File: config.mk
export PLATFORM = ihp-sg13g2
export DESIGN_NAME = fml_burst_reader
export DESIGN_NICKNAME = d
export VERILOG_FILES = /design/src/rtl/fml_pkg.sv /design/src/rtl/fml_rd_fifo.sv /design/src/rtl/fml_burst_reader.sv
export SDC_FILE = /design/constraint.sdc
export NUM_CORES = 1
export LEC_CHECK = 0
export ABC_CLOCK_PERIOD_IN_PS = 2100
export BUFFER_PORTS_ARGS = -buffer_cell sg13g2_buf_1
export CAP_MARGIN = 0
export CORE_MARGIN = 20
export CORE_UTILIZATION = 35
export CTS_CLUSTER_DIAMETER = 120
export DETAILED_ROUTE_END_ITERATION = 6
export PLACE_DENSITY_LB_ADDON = 0.05
export SETUP_SLACK_MARGIN = 0.3
export SLEW_MARGIN = 30
export SYNTH_ARGS = -nofsm -noshare
export SYNTH_HDL_FRONTEND = slang
export SYNTH_SLANG_ARGS = --single-unit
File: constraint.sdc
create_clock -name sys_clk -period 2.1 [get_ports sys_clk]
set_input_delay 0.21 -clock sys_clk [delete_from_list [all_inputs] [get_ports sys_clk]]
set_output_delay 0.21 -clock sys_clk [all_outputs]
set_load 0.05 [all_outputs]
File: src/rtl/fml_pkg.sv
`default_nettype none
// ============================================================================
// Module      : fml_pkg
// Description : Shared constants for the FML burst reader: burst length,
//               FSM state encoding and a helper that returns log2 of the
//               burst size in bytes for a given data width.
// Revision    : 1.0 - initial release
// ============================================================================
package fml_pkg;

    localparam int FML_BURST_LEN = 4;

    localparam logic [1:0] ST_IDLE = 2'd0;
    localparam logic [1:0] ST_WAIT = 2'd1;
    localparam logic [1:0] ST_REQ  = 2'd2;
    localparam logic [1:0] ST_BEAT = 2'd3;

    // Number of low byte-address bits covered by one burst.
    function automatic int burst_shift(input int width);
        return $clog2(FML_BURST_LEN * width / 8);
    endfunction

endpackage
`default_nettype wire

File: src/rtl/fml_rd_fifo.sv
`default_nettype none
// ============================================================================
// Module      : fml_rd_fifo
// Description : Single-clock FIFO with a registered output stage.
//               A word written in cycle A is visible on o_rd_data with
//               o_rd_valid high in cycle A+1. Simultaneous read and write
//               are both honoured when full or empty. i_flush empties it.
// Ports       : clk/rst      - clock, async active-high reset
//               i_flush      - discard all contents
//               i_wr_en/data - push a word
//               i_rd_en      - pop the head word when o_rd_valid is high
//               o_rd_data    - head word (registered)
//               o_rd_valid   - head word present
//               o_free       - number of free slots
// Revision    : 1.0 - initial release
// ============================================================================
module fml_rd_fifo #(
    parameter int WIDTH      = 32,
    parameter int DEPTH_LOG2 = 5
) (
    input  logic                  clk,
    input  logic                  rst,
    input  logic                  i_flush,
    input  logic                  i_wr_en,
    input  logic [WIDTH-1:0]      i_wr_data,
    input  logic                  i_rd_en,
    output logic [WIDTH-1:0]      o_rd_data,
    output logic                  o_rd_valid,
    output logic [DEPTH_LOG2:0]   o_free
);

    localparam int                DEPTH   = 1 << DEPTH_LOG2;
    localparam logic [DEPTH_LOG2:0] C_DEPTH = (DEPTH_LOG2 + 1)'(DEPTH);

    logic [WIDTH-1:0]      mem [DEPTH];
    logic [DEPTH_LOG2-1:0] wr_ptr_q, wr_ptr_d;
    logic [DEPTH_LOG2-1:0] rd_ptr_q, rd_ptr_d;
    logic [DEPTH_LOG2:0]   mem_cnt_q, mem_cnt_d;
    logic                  out_valid_q, out_valid_d;
    logic [WIDTH-1:0]      out_data_q, out_data_d;

    logic                  w_pop;
    logic                  w_refill;
    logic                  w_mem_rd;
    logic                  w_mem_wr;
    logic                  w_bypass;
    logic [DEPTH_LOG2:0]   w_level;

    always_comb begin
        w_pop    = out_valid_q & i_rd_en;
        // The output register takes a new word whenever it is empty or popped.
        w_refill = ~out_valid_q | w_pop;
        w_mem_rd = w_refill & (mem_cnt_q != '0);
        // With storage empty, an incoming word goes straight to the output.
        w_bypass = w_refill & (mem_cnt_q == '0) & i_wr_en;
        w_mem_wr = i_wr_en & ~w_bypass;

        wr_ptr_d    = wr_ptr_q;
        rd_ptr_d    = rd_ptr_q;
        mem_cnt_d   = mem_cnt_q;
        out_valid_d = out_valid_q;
        out_data_d  = out_data_q;

        if (w_mem_wr) wr_ptr_d = wr_ptr_q + DEPTH_LOG2'(1);
        if (w_mem_rd) rd_ptr_d = rd_ptr_q + DEPTH_LOG2'(1);

        case ({w_mem_wr, w_mem_rd})
            2'b10:   mem_cnt_d = mem_cnt_q + (DEPTH_LOG2 + 1)'(1);
            2'b01:   mem_cnt_d = mem_cnt_q - (DEPTH_LOG2 + 1)'(1);
            default: mem_cnt_d = mem_cnt_q;
        endcase

        if (w_mem_rd) begin
            out_valid_d = 1'b1;
            out_data_d  = mem[rd_ptr_q];
        end else if (w_bypass) begin
            out_valid_d = 1'b1;
            out_data_d  = i_wr_data;
        end else if (w_refill) begin
            out_valid_d = 1'b0;
        end

        if (i_flush) begin
            wr_ptr_d    = '0;
            rd_ptr_d    = '0;
            mem_cnt_d   = '0;
            out_valid_d = 1'b0;
            out_data_d  = '0;
        end
    end

    always_ff @(posedge clk or posedge rst) begin
        if (rst) begin
            wr_ptr_q    <= '0;
            rd_ptr_q    <= '0;
            mem_cnt_q   <= '0;
            out_valid_q <= 1'b0;
            out_data_q  <= '0;
        end else begin
            wr_ptr_q    <= wr_ptr_d;
            rd_ptr_q    <= rd_ptr_d;
            mem_cnt_q   <= mem_cnt_d;
            out_valid_q <= out_valid_d;
            out_data_q  <= out_data_d;
        end
    end

    always_ff @(posedge clk) begin
        if (w_mem_wr && !i_flush) mem[wr_ptr_q] <= i_wr_data;
    end

    assign w_level    = mem_cnt_q + (DEPTH_LOG2 + 1)'(out_valid_q);
    assign o_free     = C_DEPTH - w_level;
    assign o_rd_data  = out_data_q;
    assign o_rd_valid = out_valid_q;

    // Upstream checks free space before requesting, so this must never fire.
    assert property (@(posedge clk) disable iff (rst)
        !(i_wr_en && !i_flush && !w_pop && (w_level == C_DEPTH)))
        else $error("fml_rd_fifo: write while full");

endmodule
`default_nettype wire

File: src/rtl/fml_burst_reader.sv
`default_nettype none
// ============================================================================
// Module      : fml_burst_reader
// Description : Read-only FML master. Fetches count 4-beat bursts starting
//               at base_adr (burst aligned), buffers them in a FIFO and
//               streams the words out on a valid/ready interface.
// Ports       : sys_clk/sys_rst    - clock, async active-high reset
//               start/abort        - launch / cancel a transfer (pulses)
//               base_adr/count     - first address / burst count, on start
//               busy/done          - transfer active / last beat stored
//               fml_*              - FML master port (read only)
//               q_data/valid/ready - output stream
// Revision    : 1.0 - initial release
// ============================================================================
module fml_burst_reader
    import fml_pkg::*;
#(
    parameter int fml_depth       = 26,
    parameter int fml_width       = 32,
    parameter int fifo_depth_log2 = 5
) (
    input  logic                   sys_clk,
    input  logic                   sys_rst,
    input  logic                   start,
    input  logic                   abort,
    input  logic [fml_depth-1:0]   base_adr,
    input  logic [15:0]            count,
    output logic                   busy,
    output logic                   done,
    output logic [fml_depth-1:0]   fml_adr,
    output logic                   fml_stb,
    output logic                   fml_we,
    output logic [fml_width/8-1:0] fml_sel,
    input  logic                   fml_ack,
    input  logic [fml_width-1:0]   fml_di,
    output logic [fml_width-1:0]   fml_do,
    output logic [fml_width-1:0]   q_data,
    output logic                   q_valid,
    input  logic                   q_ready
);

    localparam int                       BURST_SHIFT  = burst_shift(fml_width);
    localparam logic [fml_depth-1:0]     BURST_BYTES  = fml_depth'(1) << BURST_SHIFT;
    localparam logic [fml_depth-1:0]     ADR_MASK     = ~(BURST_BYTES - fml_depth'(1));
    localparam logic [fifo_depth_log2:0] C_BURST_FREE = (fifo_depth_log2 + 1)'(FML_BURST_LEN);

    logic [1:0]           state_q, state_d;
    logic [fml_depth-1:0] adr_q, adr_d;
    logic [15:0]          remain_q, remain_d;
    logic [1:0]           beat_q, beat_d;
    logic                 stb_q, stb_d;
    logic                 abort_q, abort_d;
    logic                 done_q, done_d;

    logic                 w_aborting;
    logic                 w_fifo_wr;
    logic                 w_fifo_flush;
    logic [fifo_depth_log2:0] w_fifo_free;

    always_comb begin
        state_d      = state_q;
        adr_d        = adr_q;
        remain_d     = remain_q;
        beat_d       = beat_q;
        stb_d        = stb_q;
        abort_d      = abort_q;
        done_d       = 1'b0;
        w_fifo_wr    = 1'b0;
        w_fifo_flush = 1'b0;
        // An abort seen this cycle must already suppress this cycle's write.
        w_aborting   = abort_q | abort;

        case (state_q)
            ST_IDLE: begin
                abort_d = 1'b0;
                if (start) begin
                    if (count != 16'd0) begin
                        adr_d    = base_adr & ADR_MASK;
                        remain_d = count;
                        state_d  = ST_WAIT;
                    end else begin
                        done_d = 1'b1;
                    end
                end
            end
            ST_WAIT: begin
                if (abort) begin
                    remain_d     = 16'd0;
                    w_fifo_flush = 1'b1;
                    state_d      = ST_IDLE;
                end else if (w_fifo_free >= C_BURST_FREE) begin
                    stb_d   = 1'b1;
                    state_d = ST_REQ;
                end
            end
            ST_REQ: begin
                // The strobe cannot be withdrawn, so an abort only marks the
                // burst for discard.
                if (abort) abort_d = 1'b1;
                if (fml_ack) begin
                    stb_d     = 1'b0;
                    w_fifo_wr = ~w_aborting;
                    beat_d    = 2'd1;
                    state_d   = ST_BEAT;
                end
            end
            default: begin // ST_BEAT
                if (abort) abort_d = 1'b1;
                w_fifo_wr = ~w_aborting;
                if (beat_q == 2'd3) begin
                    adr_d    = adr_q + BURST_BYTES;
                    remain_d = remain_q - 16'd1;
                    if (w_aborting) begin
                        remain_d     = 16'd0;
                        w_fifo_flush = 1'b1;
                        state_d      = ST_IDLE;
                    end else if (remain_q == 16'd1) begin
                        done_d  = 1'b1;
                        state_d = ST_IDLE;
                    end else begin
                        state_d = ST_WAIT;
                    end
                end else begin
                    beat_d = beat_q + 2'd1;
                end
            end
        endcase
    end

    always_ff @(posedge sys_clk or posedge sys_rst) begin
        if (sys_rst) begin
            state_q  <= ST_IDLE;
            adr_q    <= '0;
            remain_q <= 16'd0;
            beat_q   <= 2'd0;
            stb_q    <= 1'b0;
            abort_q  <= 1'b0;
            done_q   <= 1'b0;
        end else begin
            state_q  <= state_d;
            adr_q    <= adr_d;
            remain_q <= remain_d;
            beat_q   <= beat_d;
            stb_q    <= stb_d;
            abort_q  <= abort_d;
            done_q   <= done_d;
        end
    end

    fml_rd_fifo #(
        .WIDTH      (fml_width),
        .DEPTH_LOG2 (fifo_depth_log2)
    ) u_fifo (
        .clk        (sys_clk),
        .rst        (sys_rst),
        .i_flush    (w_fifo_flush),
        .i_wr_en    (w_fifo_wr),
        .i_wr_data  (fml_di),
        .i_rd_en    (q_ready),
        .o_rd_data  (q_data),
        .o_rd_valid (q_valid),
        .o_free     (w_fifo_free)
    );

    assign busy    = (state_q != ST_IDLE);
    assign done    = done_q;
    assign fml_adr = adr_q;
    assign fml_stb = stb_q;
    assign fml_we  = 1'b0;
    assign fml_sel = '1;
    assign fml_do  = '0;

endmodule
`default_nettype wire

# Yosys cells after proc, flatten, opt, wreduce, memory -nomap -nowiden
# Memories as Yosys holds them, arrays and structs flattened.
# Cells that the tools add are included.
[totals] reg_bits=98 mem_bits_rw=1024 output_inout_bits=99 elab_cells=132 memories=1
[memory_table] name="u_fifo.mem" depth=32 word_bits=32 rd=1 rd_clocked_by_memory_dff=0 wr=1 line_no="fml_rd_fifo.sv:35" text="logic [WIDTH-1:0] mem [DEPTH];"
[op_classes] n_addsub=9 n_lt_le_gt_ge=1 n_eq_ne=14 mux=55 bitwise_logic=14 reduce_logical=26
[ops] op="32-bit 2-to-1 mux" n=3
[ops] op="16-bit 2-to-1 mux" n=5
[ops] op="26-bit 2-to-1 mux" n=3
[ops] op="26-bit one-hot mux with 2 select lines" n=1
[ops] op="16-bit one-hot mux with 3 select lines" n=1
[ops] op="26-bit by 5-bit adder with 26-bit output (second input constant)" n=1
[ops] op="1-bit 2-to-1 mux" n=21
[ops] op="5-bit 2-to-1 mux" n=4
[ops] op="16-bit by 1-bit == test with 1-bit output (second input constant)" n=1
[ops] op="2-bit 2-to-1 mux" n=8
[ops] op="16-bit nonzero test" n=1
[ops] op="16-bit by 1-bit subtractor with 16-bit output (second input constant)" n=1
[ops] op="2-bit != test (second input constant)" n=6
[ops] op="6-bit one-hot mux with 2 select lines" n=1
[ops] op="2-bit nonzero test" n=6
[ops] op="5-bit by 1-bit adder with 5-bit output (second input constant)" n=2
[ops] op="1-bit one-hot mux with 2 select lines" n=5
[ops] op="5-bit AND reduction" n=2
[ops] op="3-bit nonzero test" n=3
[ops] op="4-bit AND reduction" n=2
[ops] op="4-bit nonzero test" n=2
[ops] op="1-bit NOT" n=7
[ops] op="6-bit by 1-bit adder with 6-bit output" n=1
[ops] op="6-bit by 1-bit adder with 6-bit output (second input constant)" n=1
[ops] op="21 further kinds" n=31

# Depth between registers and ports, before layout
# Gate-level depths: netlist (run 1).
[logic_depth] word_depth=10 ltp_mapped=13

# By module
# A second synthesis (run 1) with hierarchy kept.
[unflattened] cells_unflattened=3714 hier_area_um2=99722.6
[by_module_without_submodules] module="fml_rd_fifo" instances=1 cells_each=3295 area_per_inst_um2=94062.7
[by_module_without_submodules] module="fml_burst_reader" instances=1 cells_each=419 area_per_inst_um2=5659.9

# Worst setup path after synthesis (run 1)
# OpenSTA, ideal clock, no wires.
[synth_timing] path_kind="flip-flop to flip-flop" startpoint="register adr_q[4] (netlist: fml_adr[4])" endpoint="register adr_q[25] (netlist: fml_adr[25])" setup_time_ns=0.123 arrival_time_ns=1.489 t_required_ns=1.977 path_slack_ns=0.488 stages_incl_launch_ff=11 n_path_buf=4 path_cell_list="dfrbpq_1 buf_4 and3_2 buf_4 nand4_1 buf_4 nor4_2 and3_1 buf_2 nand4_1 nand3_1"
[synth_between] elab_chain_len=3
[synth_rtl] element="start: declaration" line_no="fml_burst_reader.sv:48" text="logic [fml_depth-1:0] adr_q, adr_d;"
[synth_rtl] element="start signal: assignment" line_no="fml_burst_reader.sv:141" text="adr_q <= adr_d;"
[synth_rtl] element="26-bit by 5-bit adder with 26-bit output" line_no="fml_burst_reader.sv:111" text="adr_d = adr_q + BURST_BYTES;"
[synth_rtl] element="26-bit 2-to-1 mux" line_no="fml_burst_reader.sv:110" text="if (beat_q == 2'd3) begin"
[synth_rtl] element="26-bit one-hot mux with 2 select lines" line_no="fml_burst_reader.sv:73" text="case (state_q)"
# Every way passes these cells. The select of a mux whose other input is x is not followed.
# A chain may end at the register's enable or synchronous reset.

# Worst setup path in the final report (run 1)
[layout_timing] startpoint="input port abort" endpoint="memory u_fifo.mem[24][2]"
[layout_between] elab_chain_len=10 elab_cells_between_ends=15 classes_between="8 x mux; 5 x bitwise; 2 x reduce/logical"
[layout_rtl] element="start: declaration" line_no="fml_burst_reader.sv:25" text="input logic abort,"
[layout_rtl] element="1-bit OR" line_no="fml_burst_reader.sv:71" text="w_aborting = abort_q | abort;"
[layout_rtl] element="1-bit NOT" line_no="fml_burst_reader.sv:102, fml_burst_reader.sv:109"
[layout_rtl] element="1-bit 2-to-1 mux" line_no="fml_burst_reader.sv:100" text="if (fml_ack) begin"
[layout_rtl] element="1-bit one-hot mux with 2 select lines" line_no="fml_burst_reader.sv:73"
[layout_rtl] element="1-bit AND" line_no="fml_rd_fifo.sv:55" text="w_bypass = w_refill & (mem_cnt_q == '0) & i_wr_en;"
[layout_rtl] element="1-bit NOT" line_no="fml_rd_fifo.sv:56" text="w_mem_wr = i_wr_en & ~w_bypass;"
[layout_rtl] element="1-bit AND" line_no="fml_rd_fifo.sv:56"
[layout_rtl] element="1-bit logical AND *" line_no="fml_rd_fifo.sv:109" text="if (w_mem_wr && !i_flush) mem[wr_ptr_q] <= i_wr_data;"
[layout_rtl] element="1-bit 2-to-1 mux *" line_no="fml_rd_fifo.sv:109"
[layout_rtl] element="1-bit 2-to-1 mux (not written as such) *" line_no="fml_rd_fifo.sv:109"
[layout_rtl] element="end: declaration" line_no="fml_rd_fifo.sv:35"
# Every way passes the cells marked *; elsewhere a longest branch is shown, timed or not.

==> flow_summary.yaml, run 1 <==
layout:
  drive_gt1_share_pct: 10.0
  diodes: 0
  fillers: 16100
  fin_nets: 5557
  syn_to_final_growth_pct: 19.6
routing:
  wirelength_metal2_um: 112000
  ant_nets: 0
  wirelength_um: 228000
  num_vias: 32700
  first_iter_violations: 1254
  drc: 0
  wl_metal3_um: 114000
  wl_metal4_um: 1790
  wire_per_inst_um: 41.5
  dr.pass1.iters: 4
  viasPerCell: 5.95
synth:
  synth_most_common_cell: "dfrbpq_1"
  synth_warnings: 1
  synth_top_area_share_pct: 55.7
  postSynthAreaPerCell_um2: 25.3
  syn-cell-area_um2: 98300
  netlist_top_cells_count: "dfrbpq_1, mux2_1, buf_1"
  synth_top_flop_cell: "dfrbpq_1"
  ys_ff_latch: 1118
  synth_area_leaders: "dfrbpq_1, mux2_1, mux4_1"
  yosysSeqAreaShare_pct: 55.7
  ys_types: 40
  yosysTopAreaCell: "dfrbpq_1"
  syn_inst: 3883
critical_path:
  end_kind: "flop"
  crit_required_ns: 2.41
  slowest_delay_ns: 0.37
  worst_setup_path_start_kind: "primary input"
  worst_ep_arrival_time_ns: 2.08
  worst-path-buf-inv: 5
  path_cells: "dlygate4sd3_1 > buf_1 > nor2_2 > and3_1 > nand2b_2 > nor3_2 > buf_4 > nand2_2 > buf_4 > buf_4 > mux2_1"
  critPathMostFrequentCell: "buf_4"
  ff2ff_setup_slack_ns: 0.37
  critPathTopFamily: "buffers and inverters"
  path_class: "in -> reg"
  crit_slowest_cell: "dlygate4sd3_1"
  reg2reg_to: "u_fifo.mem[24][2]"
  rr_startpoint: "u_fifo.wr_ptr_q[4]"
  rr_worst_depth: 8
  path_max_fanout: 8
worst_hold_path:
  hp-start: "fml_di[9]"
  min_delay_worst_endpoint: "u_fifo.mem[0][9]"
  holdPathStages: 2
  hold_class: "in -> reg"
clock_tree:
  cts_sinks: 1118
  cts-root-buf: "buf_16"
  ctsLongestPathBuffers: 4
  h-tree-depth: 5
  cts.reportedPaths.clkPinSlew_ns: 0.02
  clk_latency_ns: 0.43
  cts_made_buffers: 189
  cts_tree: "built"
flow_run:
  max_cap_violations: 0
timing:
  finalCritPeriodShare_pct: 84.1
  clock-skew-final_ns: 0.0166
  worst_pin_slew_ns: 0.434
  whs_ns: 0.111
  min_period_ns: 1.77
  finalSetupTns_ns: 0
  relSlewSlack_pct: 82.7
  rsz0062_at_grt: "yes"
  fmax_ghz: 0.566
  hold_viol: 0
  drv_slew: 0
  drv_fanout: 1
  setup_viol: 0
global_route:
  grt_max_degree: 17
  grt_pass1_vias: 35700
  grt_pass1_wl_um: 319000
  antenna_found_initial: 0
  grtUsageTotal_pct: 8.89
  overflow: 0
floorplanning:
  die_area_um2: 325000
  ios: 179
  core_um2: 278000
  die_h_um: 570
  start_util_pct: 35.3
  nWellTaps: 0
  rows: 139
  die_w_um: 570
placement:
  gp_congestion: 0.519
  place_hpwl_um: 168000
  portBuffers: 133
pwr:
  p_leak_nw: 10800
  irDropWorstVdd_v: 0.0100
  powerDensity_nw_per_um2: 574
run_status:
  status: "finished with violations"
  violations: "max-fanout violations"
==> placed cells by master (no fill, tap or decap), types with 68 or more instances in the layout <==
master	count
dfrbpq_1	1113
mux2_1	1045
tiehi	1028
buf_1	500
mux4_1	227
buf_16	202
o21ai_1	196
buf_2	119
nand2b_1	117
buf_4	101
a22oi_1	82
nand2_1	80
nand3_1	71
a21oi_1	68
buf_8	68
==> where the power goes <==
part           switching, W  total [W]  internal, W
Clock               0.00705     0.0210       0.0139
Combinational       0.00717     0.0146      0.00738
Sequential         0.000773     0.0319       0.0312
==> cell type report <==
| cell class | instances | area, µm² | area share (%) |
|---|---|---|---|
| Sequential cell | 1118 | 54800 | 46.6 |
| Multi-Input combinational cell | 2217 | 36800 | 31.4 |
| Clock buffer | 201 | 9120 | 7.76 |
| Timing Repair Buffer | 852 | 8850 | 7.53 |
| Tie cell | 1065 | 7730 | 6.58 |
| Inverter | 34 | 191 | 0.162 |
| Clock inverter | 1 | 7.26 | 0.00618 |
==> logic make-up after synthesis <==
family / Yosys count / share of synthesized area, %
other: 2 / 0.0148
AO/OA/AOI/OAI: 405 / 4.17
XOR/XNOR: 14 / 0.207
flip-flops: 1118 / 55.7
multiplexers: 1272 / 28.1
AND/OR/NAND/NOR: 526 / 4.90
buffers and inverters: 546 / 6.89
==> layer usage <==
metal / up-vias / part of all wire [%] / global-route usage, %
Metal1: 17300 / - / -
Metal2: 15200 / 49 / 19.4
Metal3: 238 / 50 / 16.3
Metal4: 2 / 0.79 / 0.0642
Metal5: - / 0.0022 / 0
==> timing repair <==
| item | in CTS | in global routing |
|---|---|---|
| endpoints found under the setup margin | 557 | 776 |
| resized for setup | 45 | 91 |
| hold buffers | 63 | 0 |
| hold endpoints to repair | 119 | 0 |
| gates cloned | 0 | 0 |
| setup buffers | 10 | 18 |
| pin swaps | 9 | 15 |
==> sequential cells by signal (all words and copies together), names as in the netlist, 2 cells and up <==
signal and count:
u_fifo.mem 1024, u_fifo.o_rd_data 32, fml_adr 22, remain_q 16
u_fifo.mem_cnt_q 6, u_fifo.rd_ptr_q 5, u_fifo.wr_ptr_q 5, beat_q 2
state_q 2
==> how the worst max path moves through the flow <==
stage	slack, ns	to	startpoint	depth (start not counted)
finish	0.33	u_fifo.mem[24][2]	abort	11
global route	0.27	u_fifo.mem[16][30]	state_q[0]	9
CTS	0.25	u_fifo.mem[25][27]	state_q[0]	8
detailed placement	0.07	u_fifo.mem[29][28]	abort	9
global placement	0.09	u_fifo.mem[29][26]	abort	9
floorplan	0.49	fml_adr[25]	fml_adr[4]	10
==> stage by stage <==
step | instances | worst slack, ns | total power, W | cell area [µm²] | util (%)
2_1_floorplan | 4946 | 0.488 | 0.0429 | 106000 | -
3_3_place_gp | 5195 | 0.0851 | 0.0466 | 106000 | 38.2
3_5_place_dp | 5195 | 0.0680 | 0.0466 | 106000 | 38.2
4_1_cts | 5470 | 0.248 | 0.0677 | 117000 | 42.0
5_1_grt | 5488 | 0.272 | 0.0698 | 118000 | 42.2
6_report | 5488 | 0.335 | 0.0675 | 118000 | 42.2
(Power assumes the default switching activity.)
==> run 2: changes to the inputs <==
Settings changed: ABC_CLOCK_PERIOD_IN_PS 2100 to 1650.
Clock period 2.1 ns to 1.65 ns, I/O delays scaled along.
==> run 2 against run 1 <==
The run ends with max-fanout violations, negative setup slack unresolved. Global-route usage up 0.12 points. Routed wire length is 1.6% higher. Sequential share of layout area fell by 3.9 points. Non-clock buffer count rose by 243. Register-to-register slack got worse by 0.37 ns. Cell area up 9.3%. Critical endpoint is now u_fifo.o_rd_data[7]. Highest routed layer unchanged.
==> flow_summary.yaml, run 2 (synthesis results as in run 1) <==
placement:
  dpl.cell_count: 5301
  portBuffers: 133
  gp_congestion: 0.499
  place_hpwl_um: 171000
  preCtsSetupSlack_ns: -0.234
timing:
  whs_ns: 0.110
  finalCritPeriodShare_pct: 100
  worst_pin_slew_ns: 0.359
  clock-skew-final_ns: 0.0166
  relSlewSlack_pct: 85.7
  rsz0062_at_grt: "yes"
  drv_fanout: 1
  hold_viol: 0
  setup_viol: 1
  min_period_ns: 1.65
  layout_setup_ws_ns: -0.00220
  fmax_ghz: 0.605
  drv_slew: 0
routing:
  drc: 0
  dr.pass1.iters: 4
  wire_per_inst_um: 40.4
  viasPerCell: 5.90
  num_vias: 33800
  ant_nets: 0
  wirelength_um: 231000
  first_iter_violations: 1319
global_route:
  grt_max_degree: 17
  grt_pass1_vias: 36800
  grtUsageTotal_pct: 9.02
  overflow: 0
  grt_pass1_wl_um: 325000
  antenna_found_initial: 4
floorplanning:
  nWellTaps: 0
  die_w_um: 570
  die_h_um: 570
  start_util_pct: 35.3
  ios: 179
  die_area_um2: 325000
  rows: 139
  core_um2: 278000
clock_tree:
  cts-root-buf: "buf_16"
  cts_made_buffers: 189
  cts_sinks: 1118
  cts.reportedPaths.clkPinSlew_ns: 0.02
  h-tree-depth: 5
  clk_latency_ns: 0.44
  ctsLongestPathBuffers: 4
  cts_tree: "built"
layout:
  diodes: 0
  syn_to_final_growth_pct: 30.7
  drive_gt1_share_pct: 14.7
  mostFrequentLayoutCell: "dfrbpq_1"
  largest_register_ffs: 1024
  seqCellArea_um2: 54800
  fillers: 15300
  fin_cells: 5732
  regMostFlops: "u_fifo.mem"
  multi_input_area_um2: 37000
  fin_nets: 5800
  final_cell_mix: "dfrbpq_1, mux2_1, tiehi, buf_1, buf_16"
flow_run:
  max_cap_violations: 0
pwr:
  switching_share_pct: 22.1
  clock_power_share_pct: 29.9
  powerDensity_nw_per_um2: 695
  p_int_w: 0.0695
  p_leak_nw: 10500
  irDropWorstVdd_v: 0.0258
  pwr-share-seq_pct: 45.5
  switchingPower_w: 0.0197
  combPwrFrac_pct: 24.5
run_status:
  status: "finished with violations"
  violations: "max-fanout violations, negative setup slack"
critical_path:
  path_class: "reg -> reg"
  worst_ep_arrival_time_ns: 1.93
  end_kind: "flop"
  worst_setup_path_start_kind: "flop"
  crit_required_ns: 1.93
  path_max_fanout: 4
worst_hold_path:
  hold_class: "in -> reg"
## run 2: repair_timing
action,CTS,global route
gates resized for setup,304,238
endpoints found under the setup margin,1103,1112
gates cloned,0,0
setup buffers,81,82
hold endpoints to repair,124,1
pin swaps,58,37
hold buffers,64,1
## run 2: worst paths after layout
check	startpoint	to	slack, ns	depth (start not counted)
max	beat_q[0]	u_fifo.o_rd_data[7]	-0.002	11
min	fml_di[4]	u_fifo.mem[5][4]	0.11	2
max reg2reg	beat_q[0]	u_fifo.o_rd_data[7]	-0.002	11
min reg2reg	beat_q[0]	beat_q[0]	0.30	2
max in group asynchronous	sys_rst	u_fifo.o_rd_data[26]	0.72	5
min in group asynchronous	sys_rst	u_fifo.o_rd_data[6]	0.47	4
## run 2: layout make-up
class	instances	share of cell area (%)
flip-flops and latches	1118	42.7
multi-input cells	2217	28.8
repair buffers	1095	15.2
clock buffers	201	7.10
tie cells	1065	6.02
inverters	34	0.153
clock inverters	2	0.00848
## run 2: metal layers
metal   vias up  global-route usage, %  routed length, µm
Metal2    15800                   20.8             121000
Metal1    17800                      -                  -
Metal3      253                   15.7             109000
Metal4        2                 0.0113               1890
Metal5        -                      0                  7
## run 2: per-stage QoR
step / setup TNS, ns / power, W / utilization (%) / cell area, µm²
final: -0.00220 / 0.0892 / 46.2 / 128000
after floorplan: 0 / 0.0546 / - / 107000
after global placement: -41.72 / 0.0610 / 39.7 / 110000
after CTS: 0 / 0.0890 / 45.0 / 125000
after detailed placement: -38.95 / 0.0610 / 39.7 / 110000
after global routing: -8.70 / 0.0922 / 46.2 / 128000
## run 2: power by group through the flow
stage | Clock [W] | Combinational, W | Sequential (W)
3_5_place_dp | 0 | 0.0201 | 0.0409
6_report | 0.0267 | 0.0219 | 0.0406
2_1_floorplan | 0 | 0.0134 | 0.0413
5_1_grt | 0.0280 | 0.0234 | 0.0408
4_1_cts | 0.0270 | 0.0213 | 0.0406
3_3_place_gp | 0 | 0.0201 | 0.0409
## run 2: critical path, cell delays in order, from the launching register on
cell and delay, ns:
dfrbpq_2 0.19, nand3_1 0.13, a221oi_1 0.29, buf_8 0.15, buf_8 0.07, nor2b_2 0.07
buf_1 0.09, buf_2 0.08, buf_8 0.07, nand2_2 0.08, a21oi_2 0.06, or3_1 0.22
